==> config.mk <==
export PLATFORM = asap7
export DESIGN_NAME = bcd_scan_display_flat
export DESIGN_NICKNAME = d
export VERILOG_FILES = /design/src/rtl/dcl_pkg.sv /design/src/rtl/bcd_scan_display_if.sv /design/src/rtl/bin2bcd16_seq.sv /design/src/rtl/bcd_scan_display.sv /design/src/flat_wrapper.sv
export SDC_FILE = /design/constraint.sdc
export NUM_CORES = 1
export LEC_CHECK = 0
export ABC_CLOCK_PERIOD_IN_PS = 730
export BUFFER_PORTS_ARGS = -buffer_cell BUFx2_ASAP7_75t_R
export CAP_MARGIN = 0
export CORE_MARGIN = 1.2
export CORE_UTILIZATION = 60
export CORNER = BC
export DETAILED_ROUTE_END_ITERATION = 12
export PLACE_DENSITY = 0.89
export SETUP_SLACK_MARGIN = 2.0
export SYNTH_ARGS = -nofsm -noshare
export SYNTH_HDL_FRONTEND = slang
export SYNTH_SLANG_ARGS = --single-unit
==> constraint.sdc <==
# times in ps, capacitances in fF
create_clock -name clk -period 730 [get_ports clk]
set_input_delay 146 -clock clk [delete_from_list [all_inputs] [get_ports clk]]
set_output_delay 146 -clock clk [all_outputs]
set_load 1 [all_outputs]
==> src/rtl/dcl_pkg.sv <==
// rtl/dcl_pkg.sv - shared constants, state enum and helpers for bcd_scan_display
package dcl_pkg;

  localparam logic [6:0] SEG7_0     = 7'b1111110;
  localparam logic [6:0] SEG7_1     = 7'b0110000;
  localparam logic [6:0] SEG7_2     = 7'b1101101;
  localparam logic [6:0] SEG7_3     = 7'b1111001;
  localparam logic [6:0] SEG7_4     = 7'b0110011;
  localparam logic [6:0] SEG7_5     = 7'b1011011;
  localparam logic [6:0] SEG7_6     = 7'b1011111;
  localparam logic [6:0] SEG7_7     = 7'b1110000;
  localparam logic [6:0] SEG7_8     = 7'b1111111;
  localparam logic [6:0] SEG7_9     = 7'b1111011;
  localparam logic [6:0] SEG7_BLANK = 7'b0000000;

  localparam logic [7:0] DIGSEL_0 = 8'b0000_0001;
  localparam logic [7:0] DIGSEL_1 = 8'b0000_0010;
  localparam logic [7:0] DIGSEL_2 = 8'b0000_0100;
  localparam logic [7:0] DIGSEL_3 = 8'b0000_1000;

  localparam logic [15:0] BIN_MAX = 16'd9999;

  typedef enum logic [1:0] {
    IDLE  = 2'd0,
    SHIFT = 2'd1,
    DONE  = 2'd2
  } conv_state_t;

  function automatic logic [6:0] seg7_encode(input logic [3:0] d);
    logic [6:0] s;
    case (d)
      4'd0:    s = SEG7_0;
      4'd1:    s = SEG7_1;
      4'd2:    s = SEG7_2;
      4'd3:    s = SEG7_3;
      4'd4:    s = SEG7_4;
      4'd5:    s = SEG7_5;
      4'd6:    s = SEG7_6;
      4'd7:    s = SEG7_7;
      4'd8:    s = SEG7_8;
      4'd9:    s = SEG7_9;
      default: s = SEG7_BLANK;
    endcase
    return s;
  endfunction

  // Double-dabble correction: any nibble >= 5 would overflow a decade after the shift.
  function automatic logic [15:0] bcd_add3(input logic [15:0] b);
    logic [15:0] r;
    for (int i = 0; i < 4; i++) begin
      r[i*4 +: 4] = (b[i*4 +: 4] >= 4'd5) ? b[i*4 +: 4] + 4'd3 : b[i*4 +: 4];
    end
    return r;
  endfunction

endpackage

==> src/rtl/bcd_scan_display_if.sv <==
// rtl/bcd_scan_display_if.sv - load/status bundle between the meter and the display stage
interface bcd_scan_display_if;
  logic        load;
  logic [15:0] value;
  logic [1:0]  dp_pos;
  logic        busy;
  logic        done;
  logic        ovf;

  modport master (output load, value, dp_pos, input busy, done, ovf);
  modport slave  (input load, value, dp_pos, output busy, done, ovf);
endinterface

==> src/rtl/bin2bcd16_seq.sv <==
// rtl/bin2bcd16_seq.sv - sequential 16-bit binary to 4-digit BCD converter
// Holds the conversion FSM, the pending-load register, overflow flag and committed digits.
module bin2bcd16_seq
  import dcl_pkg::*;
(
  input  logic        clk,
  input  logic        clr,
  input  logic        i_load,
  input  logic [15:0] i_value,
  output logic        o_busy,
  output logic        o_done,
  output logic        o_ovf,
  output logic [15:0] o_digits
);

  conv_state_t r_state;
  conv_state_t w_state_nxt;
  logic [15:0] r_bin;
  logic [15:0] r_bcd;
  logic [15:0] r_disp;
  logic [15:0] r_pend_val;
  logic        r_pend;
  logic        r_ovf;
  logic [3:0]  r_step;
  logic        w_start;
  logic [15:0] w_src;
  logic [15:0] w_sat;
  logic [15:0] w_adj;

  always_ff @(posedge clk) begin
    if (clr) r_state <= IDLE;
    else     r_state <= w_state_nxt;
  end

  // A load on the DONE cycle starts the next conversion directly; it overrides any older pending value.
  always_comb begin
    w_state_nxt = r_state;
    w_start     = 1'b0;
    w_src       = i_load ? i_value : r_pend_val;
    case (r_state)
      IDLE: begin
        if (i_load || r_pend) begin
          w_state_nxt = SHIFT;
          w_start     = 1'b1;
        end
      end
      SHIFT: begin
        if (r_step == 4'd15) w_state_nxt = DONE;
      end
      DONE: begin
        if (i_load || r_pend) begin
          w_state_nxt = SHIFT;
          w_start     = 1'b1;
        end else begin
          w_state_nxt = IDLE;
        end
      end
      default: w_state_nxt = IDLE;
    endcase
  end

  assign w_sat = (w_src > BIN_MAX) ? BIN_MAX : w_src;
  assign w_adj = bcd_add3(r_bcd);

  always_ff @(posedge clk) begin
    if (clr) begin
      r_bin  <= '0;
      r_bcd  <= '0;
      r_step <= '0;
      r_ovf  <= 1'b0;
    end else if (w_start) begin
      r_bin  <= w_sat;
      r_bcd  <= '0;
      r_step <= '0;
      r_ovf  <= (w_src > BIN_MAX);
    end else if (r_state == SHIFT) begin
      {r_bcd, r_bin} <= {w_adj[14:0], r_bin, 1'b0};
      r_step         <= r_step + 4'd1;
    end
  end

  always_ff @(posedge clk) begin
    if (clr) begin
      r_pend     <= 1'b0;
      r_pend_val <= '0;
    end else if (w_start) begin
      r_pend <= 1'b0;
    end else if (i_load && (r_state == SHIFT)) begin
      r_pend     <= 1'b1;
      r_pend_val <= i_value;
    end
  end

  always_ff @(posedge clk) begin
    if (clr)                   r_disp <= '0;
    else if (r_state == DONE)  r_disp <= r_bcd;
  end

  assign o_busy   = (r_state != IDLE);
  assign o_done   = (r_state == DONE);
  assign o_ovf    = r_ovf;
  // Forward the finished accumulator on DONE so the output stage picks it up in the same edge as the commit.
  assign o_digits = (r_state == DONE) ? r_bcd : r_disp;

endmodule

==> src/rtl/bcd_scan_display.sv <==
// rtl/bcd_scan_display.sv - BCD conversion plus 4-digit multiplexed seven-segment scan
// Optional leading-zero blanking under macro LEADING_ZERO_BLANK_EN.
module bcd_scan_display
  import dcl_pkg::*;
#(
  parameter int SCAN_DIV = 50000
) (
  input  logic                clk,
  input  logic                clr,
  bcd_scan_display_if.slave   bus,
  output logic [7:0]          SEG,
  output logic [6:0]          codeout,
  output logic                dot
);

  localparam int CW = (SCAN_DIV > 2) ? $clog2(SCAN_DIV) : 1;
  localparam logic [CW-1:0] CNT_LAST = CW'(SCAN_DIV - 1);

  logic [15:0]   w_digits;
  logic [CW-1:0] r_scan_cnt;
  logic [1:0]    r_slot;
  logic [3:0]    w_digit;
  logic [7:0]    w_sel;
  logic          w_blank;
  logic [7:0]    r_seg;
  logic [6:0]    r_code;
  logic          r_dot;

  bin2bcd16_seq u_conv (
    .clk      (clk),
    .clr      (clr),
    .i_load   (bus.load),
    .i_value  (bus.value),
    .o_busy   (bus.busy),
    .o_done   (bus.done),
    .o_ovf    (bus.ovf),
    .o_digits (w_digits)
  );

  always_ff @(posedge clk) begin
    if (clr) begin
      r_scan_cnt <= '0;
      r_slot     <= 2'd0;
    end else if (r_scan_cnt == CNT_LAST) begin
      r_scan_cnt <= '0;
      r_slot     <= r_slot + 2'd1;
    end else begin
      r_scan_cnt <= r_scan_cnt + CW'(1);
    end
  end

  always_comb begin
    w_digit = w_digits[15:12];
    w_sel   = DIGSEL_0;
    case (r_slot)
      2'd0: begin w_digit = w_digits[15:12]; w_sel = DIGSEL_0; end
      2'd1: begin w_digit = w_digits[11:8];  w_sel = DIGSEL_1; end
      2'd2: begin w_digit = w_digits[7:4];   w_sel = DIGSEL_2; end
      default: begin w_digit = w_digits[3:0]; w_sel = DIGSEL_3; end
    endcase
  end

`ifdef LEADING_ZERO_BLANK_EN
  logic [3:0] w_lead_zero;
  // w_lead_zero[s]: slot s and every slot to its left hold 0; the ones slot is never a candidate.
  assign w_lead_zero[0] = (w_digits[15:12] == 4'd0);
  assign w_lead_zero[1] = w_lead_zero[0] && (w_digits[11:8] == 4'd0);
  assign w_lead_zero[2] = w_lead_zero[1] && (w_digits[7:4] == 4'd0);
  assign w_lead_zero[3] = 1'b0;
  assign w_blank = w_lead_zero[r_slot] && (r_slot < bus.dp_pos);
`else
  assign w_blank = 1'b0;
`endif

  always_ff @(posedge clk) begin
    if (clr) begin
      r_seg  <= DIGSEL_0;
      r_code <= SEG7_0;
      r_dot  <= 1'b0;
    end else begin
      r_seg  <= w_sel;
      r_code <= w_blank ? SEG7_BLANK : seg7_encode(w_digit);
      r_dot  <= (r_slot == bus.dp_pos);
    end
  end

  assign SEG     = r_seg;
  assign codeout = r_code;
  assign dot     = r_dot;

endmodule

==> src/flat_wrapper.sv <==
// flat-port wrapper written by rule: the top's interface ports become plain ports
module bcd_scan_display_flat import dcl_pkg::*;
#(
  parameter int SCAN_DIV = 50000
)
  (clk, clr, SEG, codeout, dot, bus_load, bus_value, bus_dp_pos, bus_busy, bus_done, bus_ovf);
  bcd_scan_display_if bus_i ();
  input  logic clk;
  input  logic clr;
  output logic [7:0] SEG;
  output logic [6:0] codeout;
  output logic dot;
  input wire logic [$bits(bus_i.load)-1:0] bus_load;
  input wire logic [$bits(bus_i.value)-1:0] bus_value;
  input wire logic [$bits(bus_i.dp_pos)-1:0] bus_dp_pos;
  output wire logic [$bits(bus_i.busy)-1:0] bus_busy;
  output wire logic [$bits(bus_i.done)-1:0] bus_done;
  output wire logic [$bits(bus_i.ovf)-1:0] bus_ovf;
  assign bus_i.load = bus_load;
  assign bus_i.value = bus_value;
  assign bus_i.dp_pos = bus_dp_pos;
  assign bus_busy = bus_i.busy;
  assign bus_done = bus_i.done;
  assign bus_ovf = bus_i.ovf;
  bcd_scan_display #(.SCAN_DIV(SCAN_DIV)) u_core (.clk(clk), .clr(clr), .bus(bus_i), .SEG(SEG), .codeout(codeout), .dot(dot));
endmodule
-- Word-level counts from Yosys, hierarchy flattened
Memories as Yosys holds them, arrays and structs flattened. A register that Yosys moved wholly into a read port is not among the register bits.
Index checks and enable logic that the tools add are counted.
- register bits: 99
- bits of input ports: 21
- bits in read-only memories: 112
- output and inout port bits: 19
- memories: 1
- memories (name ; words ; width ; rd ports ; clocked after memory_dff ; write ports ; RTL line ; RTL):
    (no name shown) ; 16 ; 7 ; 1 ; 1 ; 0 ; dcl_pkg.sv:31 ; case (d)
- $lt $le $gt $ge: 5
- bitwise logic cells: 1
- add/subtract/negate cells: 7
- reductions and logical operators: 11
- eq/ne operators: 9
- mux-type cells: 17
- operators with widths (operator ; count):
    two-way mux 16 bit ; 5
    case mux 4 bit (3 select lines) ; 2
    adder 16 x 1 -> 16 bit, second input constant ; 1
    equality test 16 bit, second input constant ; 1
    greater-or-equal comparator 4 x 3 -> 1 bit, second input constant ; 4
    greater-than comparator 16 x 14 -> 1 bit, second input constant ; 1
    adder 4 x 2 -> 4 bit, second input constant ; 3
    two-way mux 4 bit ; 3
    case mux 2 bit (3 select lines) ; 1
    OR reduction 2 bit ; 3
    adder 4 x 1 -> 4 bit, second input constant ; 1
    equality test 2 x 1 -> 1 bit, second input constant ; 2
    equality test 2 bit, second input constant ; 2
    equality test 4 bit, second input constant ; 1
    zero test 2 bit ; 2
    two-way mux 2 bit ; 2
    != test 2 bit, second input constant ; 2
    AND reduction 2 bit ; 2
    nonzero test 2 bit ; 2
    adder 3 x 2 -> 3 bit, second input constant ; 1
    two-way mux 1 bit ; 3
    two-way mux 3 bit ; 1
    adder 2 x 1 -> 2 bit, second input constant ; 1
    equality test 2 bit ; 1
    3 further kinds ; 3

-- Longest topological paths before layout
Gate-level depths: netlist of the first run.
- word-level depth: 5
- depth in mapped cells: 10
- gate-level depth less buffers: 7

-- Hierarchy
A second synthesis of the first run with hierarchy kept.
- cell total of the unflattened synthesis: 564
- area, all modules: 75.379 µm²
- by module, submodules not included (module ; area each (µm²) ; seq. area each (µm²) ; instances ; cells each):
    bin2bcd16_seq ; 52.036 ; 20.995 ; 1 ; 387
    bcd_scan_display ; 23.343 ; 8.748 ; 1 ; 177

-- Least setup slack after synthesis of the first run
OpenSTA, ideal clock, no wires.
- kind: input to register
- from: input bus_load
- to: register u_core.u_conv.r_bin[12]
- arrival time: 332.9 ps
- cell stages on the path: 10
- setup time: 13.0 ps
- slack: 384.2 ps
- path through: BUFx2 INVx1 BUFx2 NOR2x1 OR5x1 AO21x1 NAND3x1 BUFx2 OA21x2 AOI211x1
- cells in the longest elaborated chain, start to end: 4
- elaborated cells on any way between the ends: 8
- those cells by class: order compare (1); mux (5); reduce/logical (2)
- RTL lines (element ; RTL line ; RTL):
    start: declaration ; flat_wrapper.sv:13 ; input wire logic [$bits(bus_i.load)-1:0] bus_load;
    two-way mux 16 bit / logical OR 1 bit (equally long branches) ; bin2bcd16_seq.sv:39, bin2bcd16_seq.sv:42, bin2bcd16_seq.sv:51 ;
    greater-than comparator 16 x 14 -> 1 bit / two-way mux 1 bit (equally long branches) ; bin2bcd16_seq.sv:62, bin2bcd16_seq.sv:42, bin2bcd16_seq.sv:51 ;
    two-way mux 16 bit / two-way mux 1 bit (equally long branches) ; - ;
    two-way mux 16 bit / nonzero test 2 bit (equally long branches) ; - ;
    end signal: assignment ; bin2bcd16_seq.sv:72 ; r_bin <= w_sat;
    end signal: assignment ; bin2bcd16_seq.sv:77 ; {r_bcd, r_bin} <= {w_adj[14:0], r_bin, 1'b0};
    end: declaration ; bin2bcd16_seq.sv:18 ; logic [15:0] r_bin;
Parallel ways exist; a longest one is shown, timed or not.
A chain may end at the register's enable or synchronous reset.

-- Worst setup path after layout of the first run
- from: register u_core.u_conv.r_state[1]
- to: output bus_done
- cells in the longest elaborated chain, start to end: 1
- RTL lines (element ; RTL line ; RTL):
    start: declaration ; bin2bcd16_seq.sv:16 ; conv_state_t r_state;
    start signal: assignment ; bin2bcd16_seq.sv:32 ; else r_state <= w_state_nxt;
    equality test 2 bit ; bin2bcd16_seq.sv:100 ; assign o_done = (r_state == DONE);
    end: declaration ; flat_wrapper.sv:17 ; output wire logic [$bits(bus_i.done)-1:0] bus_done;
No other way between the ends.

==> impl_metrics.toml, run 1 <==
[cts]
clk_latency_ps = 50
tritoncts = "done"
cts_hold_repair.buffers = 0
setup_buffers_after_cts = 0
ctsHtreeMaxLevel = 3
cts.clk_slew.worst_paths_ps = 25
cts_max_path_bufs = 2
tritoncts_num_sinks = 102
clock_tree.root_cell = "BUFx4_ASAP7_75t_R"
post_cts_resized = 0
cts-buffers-inserted = 9

[synthesis]
yosys_register_bits = 102
yosys.area_share.xor_xnor_pct = 2.21
synth_area_per_cell_sq_um = 0.132
synth.yosys.warnings = 1
synth_most_common_cell = "DFFHQNx1_ASAP7_75t_R"
syn_area_sq_um = 73.2
yosys-top-cells-area = "DFFHQNx1_ASAP7_75t_R 41%, NAND2x1_ASAP7_75t_R 8.1%, OA21x2_ASAP7_75t_R 6.0%"
dominantRegCellSynth = "DFFHQNx1_ASAP7_75t_R"
synth_comb_area_leader = "simple AND/OR/NAND/NOR gates"
synth_top_cells_by_count = "102 x DFFHQNx1_ASAP7_75t_R, 68 x NAND2x1_ASAP7_75t_R, 43 x BUFx2_ASAP7_75t_R, 43 x INVx1_ASAP7_75t_R, 43 x OA21x2_ASAP7_75t_R"
synth.distinct_cells = 37
synthAdderAreaFrac_pct = 0
synthArstFlopShare_pct = 0
synth_simple_gate_area_share_pct = 25.7
ys_seq_area_share_pct = 40.6
synth_cells = 554
synth_area_leader_cell = "DFFHQNx1_ASAP7_75t_R"
synthDominantCellAreaShare_pct = 40.6
fraction_of_the_mapped_netlist_area_in_compound_gates_pct = 24.4

[worst_hold_path]
hold_class = "reg -> reg"

[floorplan]
core.rowCount = 40
chip_height_um = 13.4
io_pins = 40
initial_utilization_pct = 61.8
die_width_um = 13.4
fp.dieArea_sq_um = 181
core_area_sq_um = 118

[sta]
final-setup-viol-count = 0
final.setup_skew_ps = 3.97
max_slew.worst_pin.slew_ps = 203
clock.fmax_mhz = 2320
report.final.slew_viol_count = 0
setup_total_negative_slack_ps = 0
postLayoutSetupSlackWorst_ps = 299
rsz_0062_raised_after_global_routing = "no"
relSlewSlack_pct = 36.5
finalHoldViolations = 0
period_share_pct = 59.1
timing.final.crit_period_ps = 431

[critical_path]
startpoint_type = "register"
worstSetupEndpointType = "primary output"
timing_worst_setup_path_type = "reg -> out"
critical_path.most_common_cell = "INVx1_ASAP7_75t_R"
path_max_fanout = 18
critical_path.max_stage_delay_ps = 74
endpoint_arrival_time_on_the_critical_path_ps = 285
critPathRequiredTime_ps = 584
ff2ff_setup_slack_ps = 384
crit_slowest_cell = "DFFHQNx1_ASAP7_75t_R"
ordered_cell_list_for_the_critical_path = "INVx1, NAND2x1, INVx1, BUFx2"

[finish]
syn_to_final_growth_pct = 5.80
drive_above_1_share_pct = 29.8
antennaDiodeCount = 0
num-nets-final = 580
post_layout_nonfiller_instances = 644
final_util_pct = 65.4

[pwr]
power_uw = 438
peak_ir_drop_on_the_vdd_network_mv = 2.91
cell_internal_pwr_uw = 321
power.net_switching_uw = 118
total_power_per_unit_cell_area_nw_per_um2 = 5660
switching_share_pct = 26.8
power.clock.fraction_pct = 34.5
share_comb_of_total_power_pct = 12.8
power_leakage_uw = 0.0473
sequential_power_share_pct = 52.7

[global_route]
first_pass_grt_wire_length_um = 1970
grt_max_degree = 44
global_route.overflow_total = 0
grt_pass1_vias = 4465
global_router_s_overall_resource_usage_pct = 8.04

[routing]
wl_um = 1190
wl_m3_um = 597
drt-vias-per-instance = 7.31
final_antenna_net_count = 0
vias = 4708
detail_route.drc_violations = 0
detailedRoute.firstPassIterationCount = 4
detailroute.wirelength.m4_um = 96
dr.max_layer_used = "M5"
detail_route.iter0.violations = 96
drt-m2-wl_um = 469
avgRoutedWirePerCell_um = 1.84

[outcome]
run_status = "complete, no violations"

[placement]
placement.setup.worst_slack_ps = 288
gp_congestion = 0.555
detailedPlacementHpwl_um = 832
placed_cells = 628
placement.io_buffers = 35

[flow_run]
max_cap_viol_count = 0
[critical path: cells and delay by family, from the launching register on]
family        cells  cell delay (ps)
flops             1               74
simple gates      1               67
buf+inv           3               88
[layer usage]
metal,vias to the layer above,GRT usage (%)
M1,1922,-
M2,2547,18.0
M3,215,16.7
M4,24,2.20
M5,0,2.08
M6,0,0
M7,-,0
[cell type report]
type	instances	area, sq um
inverters	43	1.88
clock inverters	5	0.714
fillers	550	41.0
well taps	80	2.33
multi-input cells	364	38.2
repair buffers	35	2.55
tie cells	4	0.175
clock buffers	11	1.79
flip-flops and latches	102	29.7
[final timing paths]
kind / from / endpoint / cells past startpoint
hold / removal: u_core.u_conv.r_bin[12] / u_core.u_conv.r_bin[12] / 1
hold reg to reg: u_core.u_conv.r_bin[12] / u_core.u_conv.r_bin[12] / 1
setup / recovery: u_core.u_conv.r_state[1] / bus_done / 4
setup reg to reg: u_core.u_conv.r_state[0] / u_core.u_conv.r_bin[10] / 6
[cells in the final DEF (no fill, tap or decap), types with 3 or more instances in the layout]
cell type and n:
OA211x2_ASAP7_75t_R 29, BUFx2_ASAP7_75t_R 35, OR2x4_ASAP7_75t_R 3, BUFx4_ASAP7_75t_R 9
OA21x2_ASAP7_75t_R 43, OAI21x1_ASAP7_75t_R 4, OR5x1_ASAP7_75t_R 3, XNOR2x2_ASAP7_75t_R 5
AO221x1_ASAP7_75t_R 6, AO21x1_ASAP7_75t_R 38, NOR3x1_ASAP7_75t_R 9, OA33x2_ASAP7_75t_R 3
TIELOx1_ASAP7_75t_R 4, AOI21x1_ASAP7_75t_R 8, INVx1_ASAP7_75t_R 43, AND5x1_ASAP7_75t_R 3
DFFHQNx1_ASAP7_75t_R 102, XOR2x2_ASAP7_75t_R 4, OR3x1_ASAP7_75t_R 20, NAND2x1_ASAP7_75t_R 68
AND3x1_ASAP7_75t_R 39, AND4x1_ASAP7_75t_R 4, AND2x2_ASAP7_75t_R 11, OR4x1_ASAP7_75t_R 4
OR2x2_ASAP7_75t_R 10, NOR2x1_ASAP7_75t_R 18, AOI211x1_ASAP7_75t_R 17, OA22x2_ASAP7_75t_R 3
[power by group through the flow]
stage	logic (uW)	clock network (uW)	registers, uW
floorplan	53.6	0	236
global placement	55.0	0	239
detailed placement	55.9	0	239
CTS	56.1	151	231
global route	59.0	157	231
finish	56.3	151	231
[stage by stage]
stage               hold slack (ps)  area, sq um
floorplan                      38.4         73.3
global placement               39.9         74.9
detailed placement             40.5         74.9
CTS                            41.8         77.4
global route                   43.5         77.4
finish                         41.6         77.4
[registers in the layout, summed over array words and instances, names as in the netlist]
name                      flops
u_core.SEG                    4
u_core.u_conv.r_bcd          16
u_core.u_conv.r_pend_val     16
u_core.u_conv.r_state         2
u_core.u_conv.r_pend          1
u_core.u_conv.r_bin          16
u_core.r_slot                 2
u_core.u_conv.r_disp         16
u_core.u_conv.o_ovf           1
u_core.r_scan_cnt            16
u_core.dot                    1
u_core.u_conv.r_step          4
u_core.codeout                7
[logic make-up after synthesis]
group / count (synthesis)
flops: 102
buf+inv: 87
xor+xnor: 10
compound gates: 155
other cells: 1
simple gates: 199
Power figures use the tool's default switching activity.
==> inputs of run 2 (changes only) <==
--- a/config.mk
+++ b/config.mk
@@ -5,7 +5,7 @@
 export SDC_FILE = /design/constraint.sdc
 export NUM_CORES = 1
 export LEC_CHECK = 0
-export ABC_CLOCK_PERIOD_IN_PS = 730
+export ABC_CLOCK_PERIOD_IN_PS = 400
 export BUFFER_PORTS_ARGS = -buffer_cell BUFx2_ASAP7_75t_R
 export CAP_MARGIN = 0
 export CORE_MARGIN = 1.2
==> constraint.sdc (replaced) <==
# times in ps, capacitances in fF
create_clock -name clk -period 400 [get_ports clk]
set_input_delay 80 -clock clk [delete_from_list [all_inputs] [get_ports clk]]
set_output_delay 80 -clock clk [all_outputs]
set_load 1 [all_outputs]
==> run 2 against run 1 <==
Final cell count increased by 0.78%. First-iteration DRC count increased by 11%. Non-clock buffer count increased by 5. Utilization increased by 0.30 points. Sequential share of layout area decreased by 0.17 points. Hold slack got worse by 0.23 ps. Routed wire length increased by 3.4%. Via count increased by 1.4%. Worst setup slack got worse by 190 ps. Flip-flop and latch count unchanged. Combinational power increased by 87%. Clock power increased by 66%. Critical path type unchanged. Highest routed layer unchanged.
==> impl_metrics.toml, run 2 (same netlist as run 1, synthesis figures left out) <==
[cts]
cts.clk_slew.worst_paths_ps = 25
cts_hold_repair.buffers = 0
cts_max_path_bufs = 2
clk_latency_ps = 51
setup_buffers_after_cts = 0
post_cts_resized = 0
ctsHtreeMaxLevel = 3
clock_tree.root_cell = "BUFx4_ASAP7_75t_R"
cts-buffers-inserted = 9
tritoncts = "done"
tritoncts_num_sinks = 102

[floorplan]
io_pins = 40
core.rowCount = 40
die_width_um = 13.4
fp.dieArea_sq_um = 181
initial_utilization_pct = 61.8
core_area_sq_um = 118
chip_height_um = 13.4

[global_route]
global_route.overflow_total = 0
grt_max_degree = 42
first_pass_grt_wire_length_um = 2030
global_router_s_overall_resource_usage_pct = 8.34
grt_pass1_vias = 4507

[sta]
timing.hold.ws_ps = 41.4
relSlewSlack_pct = 56.8
report.final.slew_viol_count = 0
clock.fmax_mhz = 3390
rsz_0062_raised_after_global_routing = "no"
max_slew.worst_pin.slew_ps = 138
setup_total_negative_slack_ps = 0
final.setup_skew_ps = 3.97
finalHoldViolations = 0
timing.final.crit_period_ps = 295
final-setup-viol-count = 0
period_share_pct = 73.8

[outcome]
run_status = "complete, no violations"

[finish]
fill_cells = 579
antennaDiodeCount = 0
syn_to_final_growth_pct = 6.28
num-nets-final = 585
drive_above_1_share_pct = 30.4
layout.cells.most_common = "DFFHQNx1_ASAP7_75t_R"
top_library_cells_by_usage_in_the_layout_fill_and_taps_aside = "102 x DFFHQNx1_ASAP7_75t_R, 68 x NAND2x1_ASAP7_75t_R, 43 x INVx1_ASAP7_75t_R, 43 x OA21x2_ASAP7_75t_R, 39 x AND3x1_ASAP7_75t_R"

[critical_path]
path_max_fanout = 14
startpoint_type = "register"
endpoint_arrival_time_on_the_critical_path_ps = 215
reg2reg_from = "u_core.u_conv.r_state[1]"
worstSetupEndpointType = "primary output"
critPathRequiredTime_ps = 320
worstSetupEndpoint = "bus_done"
reg2reg_depth = 8
timing_worst_setup_path_type = "reg -> out"
setup.worst_path.start = "u_core.u_conv.r_state[1]"
ff2ff_setup_slack_ps = 123
critical_path.reg2reg.endpoint = "u_core.codeout[0]"

[pwr]
peak_ir_drop_on_the_vdd_network_mv = 5.20
total_power_per_unit_cell_area_nw_per_um2 = 9960
power_leakage_uw = 0.0474

[routing]
detailedRoute.firstPassIterationCount = 4
detail_route.drc_violations = 0
wl_m3_um = 635
final_antenna_net_count = 0
drt-vias-per-instance = 7.35
detailroute.wirelength.m4_um = 113
drt-m2-wl_um = 460
avgRoutedWirePerCell_um = 1.89
wl_um = 1230
detail_route.iter0.violations = 107
vias = 4772

[placement]
detailedPlacementHpwl_um = 855
gp_congestion = 0.555
placement.io_buffers = 35

[flow_run]
max_cap_viol_count = 0

[worst_hold_path]
hold_class = "reg -> reg"
-- run 2: layout make-up --
class / instances / area, sq um / share of cell area (%)
Multi-Input combinational cell: 364 / 38.2 / 49.2
Sequential cell: 102 / 29.7 / 38.2
Timing Repair Buffer: 40 / 2.99 / 3.84
Tap cell: 80 / 2.33 / 3.00
Inverter: 43 / 1.88 / 2.42
Clock buffer: 11 / 1.43 / 1.84
Clock inverter: 5 / 0.991 / 1.27
Tie cell: 4 / 0.175 / 0.225
-- run 2: worst min-delay path by stage --
stage	endpoint	slack, ps	startpoint	cells past startpoint
2_1_floorplan	u_core.u_conv.r_bin[7]	38	u_core.u_conv.r_bin[7]	1
3_3_place_gp	u_core.u_conv.r_bin[12]	40	u_core.u_conv.r_bin[12]	1
3_5_place_dp	u_core.u_conv.r_bin[12]	40	u_core.u_conv.r_bin[12]	1
4_1_cts	u_core.u_conv.r_bin[4]	42	u_core.u_conv.r_bin[4]	1
5_1_grt	u_core.u_conv.r_bin[12]	43	u_core.u_conv.r_bin[12]	1
6_report	u_core.u_conv.r_bin[4]	41	u_core.u_conv.r_bin[4]	1
-- run 2: worst max-delay path, cell delays in order, from the launching register on --
cell and delay (ps):
DFFHQNx1_ASAP7_75t_R 72, INVx1_ASAP7_75t_R 19, NAND2x1_ASAP7_75t_R 43, INVx1_ASAP7_75t_R 11
BUFx2_ASAP7_75t_R 16
-- run 2: per-layer routing --
layer / vias to the layer above / part of all wire [%] / GRT usage (%)
M1: 1932 / - / -
M2: 2576 / 37 / 18.5
M3: 246 / 52 / 17.6
M4: 18 / 9.2 / 2.26
M5: 0 / 1.5 / 2.06
M6: 0 / 0 / 0
M7: - / 0 / 0
-- run 2: metrics by stage --
stage	setup WS (ps)	area, sq um	util (%)	total power (uW)	instances
3_3_place_gp	79.9	75.3	63.6	536	633
2_1_floorplan	120	73.3	-	529	557
3_5_place_dp	74.4	75.3	63.6	539	633
5_1_grt	96.9	77.8	65.7	791	649
4_1_cts	104	77.8	65.7	773	649
6_report	105	77.8	65.7	774	649
-- run 2: power by group --
| group | switching [uW] | internal [uW] |
|---|---|---|
| Combinational | 56.1 | 49.0 |
| Clock | 147 | 103 |
| Sequential | 14.8 | 404 |
==> inputs of run 3 (changes only) <==
--- a/config.mk
+++ b/config.mk
@@ -5,14 +5,14 @@
 export SDC_FILE = /design/constraint.sdc
 export NUM_CORES = 1
 export LEC_CHECK = 0
-export ABC_CLOCK_PERIOD_IN_PS = 400
+export ABC_CLOCK_PERIOD_IN_PS = 265
 export BUFFER_PORTS_ARGS = -buffer_cell BUFx2_ASAP7_75t_R
 export CAP_MARGIN = 0
 export CORE_MARGIN = 1.2
-export CORE_UTILIZATION = 60
+export CORE_UTILIZATION = 55
 export CORNER = BC
 export DETAILED_ROUTE_END_ITERATION = 12
-export PLACE_DENSITY = 0.89
+export PLACE_DENSITY = 0.86
 export SETUP_SLACK_MARGIN = 2.0
 export SYNTH_ARGS = -nofsm -noshare
 export SYNTH_HDL_FRONTEND = slang
==> constraint.sdc (replaced) <==
# times in ps, capacitances in fF
create_clock -name clk -period 265 [get_ports clk]
set_input_delay 53 -clock clk [delete_from_list [all_inputs] [get_ports clk]]
set_output_delay 53 -clock clk [all_outputs]
set_load 1 [all_outputs]
==> run 3 against run 2 <==
Sequential share of layout area decreased by 0.57 points. Total power rose by 61%. Routed wire length shrank 2.2%. Clock-buffer cell count up 4. Clock skew decreased by 0.28 ps. Register-to-register slack worse by 110 ps. Utilization decreased by 4.9 points. Clock power increased by 83%. Sequential power up 51%. Worst setup slack worse by 93 ps. Final area is 1.5% higher. Hold slack got worse by 20 ps. Critical endpoint is now u_core.r_scan_cnt[1]. Highest routed layer unchanged.
==> impl_metrics.toml, run 3 (same netlist as run 1, synthesis figures left out) <==
[finish]
num-nets-final = 595
syn_to_final_growth_pct = 7.87
post_layout_nonfiller_instances = 663
layout.cells.most_common = "DFFHQNx1_ASAP7_75t_R"
top_library_cells_by_usage_in_the_layout_fill_and_taps_aside = "102 x DFFHQNx1_ASAP7_75t_R, 68 x NAND2x1_ASAP7_75t_R, 43 x INVx1_ASAP7_75t_R, 43 x OA21x2_ASAP7_75t_R, 39 x AND3x1_ASAP7_75t_R"
final_util_pct = 60.8
antennaDiodeCount = 0
fill_cells = 628
drive_above_1_share_pct = 31.6

[flow_run]
max_cap_viol_count = 0

[worst_hold_path]
hold_class = "in -> reg"
holdPathStages = 2

[sta]
setup_total_negative_slack_ps = 0
final.setup_skew_ps = 3.70
final-setup-viol-count = 0
clock.fmax_mhz = 3960
rsz_0062_raised_after_global_routing = "no"
report.final.slew_viol_count = 0
period_share_pct = 95.4
max_slew.worst_pin.slew_ps = 102
timing.final.crit_period_ps = 253
finalHoldViolations = 0
relSlewSlack_pct = 68.0

[cts]
post_cts_resized = 0
tritoncts_num_sinks = 102
cts_hold_repair.buffers = 0
clock_tree.root_cell = "BUFx4_ASAP7_75t_R"
cts.clk_slew.worst_paths_ps = 24
tritoncts = "done"
clk_latency_ps = 50
cts_max_path_bufs = 2
ctsHtreeMaxLevel = 3
setup_buffers_after_cts = 0
cts-buffers-inserted = 9

[routing]
final_antenna_net_count = 0
detail_route.drc_violations = 0
dr.max_layer_used = "M5"
detailedRoute.firstPassIterationCount = 4
drt-m2-wl_um = 469
avgRoutedWirePerCell_um = 1.81
wl_m3_um = 620
wl_um = 1200
detailroute.wirelength.m4_um = 91
drt-vias-per-instance = 7.14
vias = 4734
detail_route.iter0.violations = 151

[floorplan]
initial_utilization_pct = 56.4
chip_height_um = 13.9
io_pins = 40
fp.dieArea_sq_um = 194
core.rowCount = 42
core_area_sq_um = 130
die_width_um = 13.9

[placement]
placement.io_buffers = 35
gp_congestion = 0.534
placed_cells = 647
detailedPlacementHpwl_um = 856

[global_route]
first_pass_grt_wire_length_um = 1990
global_router_s_overall_resource_usage_pct = 7.69
global_route.overflow_total = 0
grt_pass1_vias = 4563
grt_max_degree = 35

[critical_path]
startpoint_type = "register"
worstSetupEndpointType = "register"
endpoint_arrival_time_on_the_critical_path_ps = 303
timing_worst_setup_path_type = "reg -> reg"
reg2reg_depth = 7
path_max_fanout = 14
ff2ff_setup_slack_ps = 12
critPathRequiredTime_ps = 315

[pwr]
power_leakage_uw = 0.0491
peak_ir_drop_on_the_vdd_network_mv = 6.00
total_power_per_unit_cell_area_nw_per_um2 = 15800
power_uw = 1250

[outcome]
run_status = "complete, no violations"
run 3: worst max-delay path, stage by stage, from the launching register on:
cell	delay (ps)
DFFHQNx1_ASAP7_75t_R	51
OR3x1_ASAP7_75t_R	32
OR2x2_ASAP7_75t_R	23
INVx1_ASAP7_75t_R	7
AND5x1_ASAP7_75t_R	29
AND5x1_ASAP7_75t_R	39
NOR2x1_ASAP7_75t_R	39
AND2x2_ASAP7_75t_R	30
run 3: final cells by class:
cell class | instances | area [sq um] | area share (%)
Inverter | 43 | 1.88 | 2.38
Clock buffer | 15 | 2.49 | 3.16
Clock inverter | 1 | 0.102 | 0.129
Tie cell | 4 | 0.175 | 0.222
Timing Repair Buffer | 50 | 3.86 | 4.89
Multi-Input combinational cell | 364 | 38.2 | 48.4
Sequential cell | 102 | 29.7 | 37.7
Tap cell | 84 | 2.45 | 3.10
run 3: routing by layer:
metal | track usage (%) | vias to the layer above
M1 | - | 1951
M2 | 16.6 | 2571
M3 | 15.9 | 191
M4 | 2.64 | 21
M5 | 2.14 | 0
M6 | 0 | 0
M7 | 0 | -
run 3: stage by stage:
step                      instance area (sq um)  hold slack (ps)  worst slack (ps)
final                                      78.9             21.7              12.3
after global routing                       78.9             18.7              7.11
after detailed placement                   76.3             40.4              10.8
after global placement                     76.3             39.8              13.3
after floorplan                            73.3             38.4              11.3
after CTS                                  78.9             20.9              14.4
run 3: where the power goes:
part / internal [uW] / switching, uW / leakage, uW / total (uW)
sequential: 610 / 22.2 / 0.0164 / 632
combinational: 76.4 / 84.9 / 0.0304 / 161
clock: 253 / 203 / 0.00231 / 457
total: 940 / 310 / 0.0491 / 1250
run 3: final timing paths:
check                                        startpoint                      endpoint
worst max register to register     u_core.r_scan_cnt[0]          u_core.r_scan_cnt[1]
worst max-delay path               u_core.r_scan_cnt[0]          u_core.r_scan_cnt[1]
worst min-delay path                      bus_value[15]  u_core.u_conv.r_pend_val[15]
worst min register to register  u_core.u_conv.r_bin[12]       u_core.u_conv.r_bin[12]
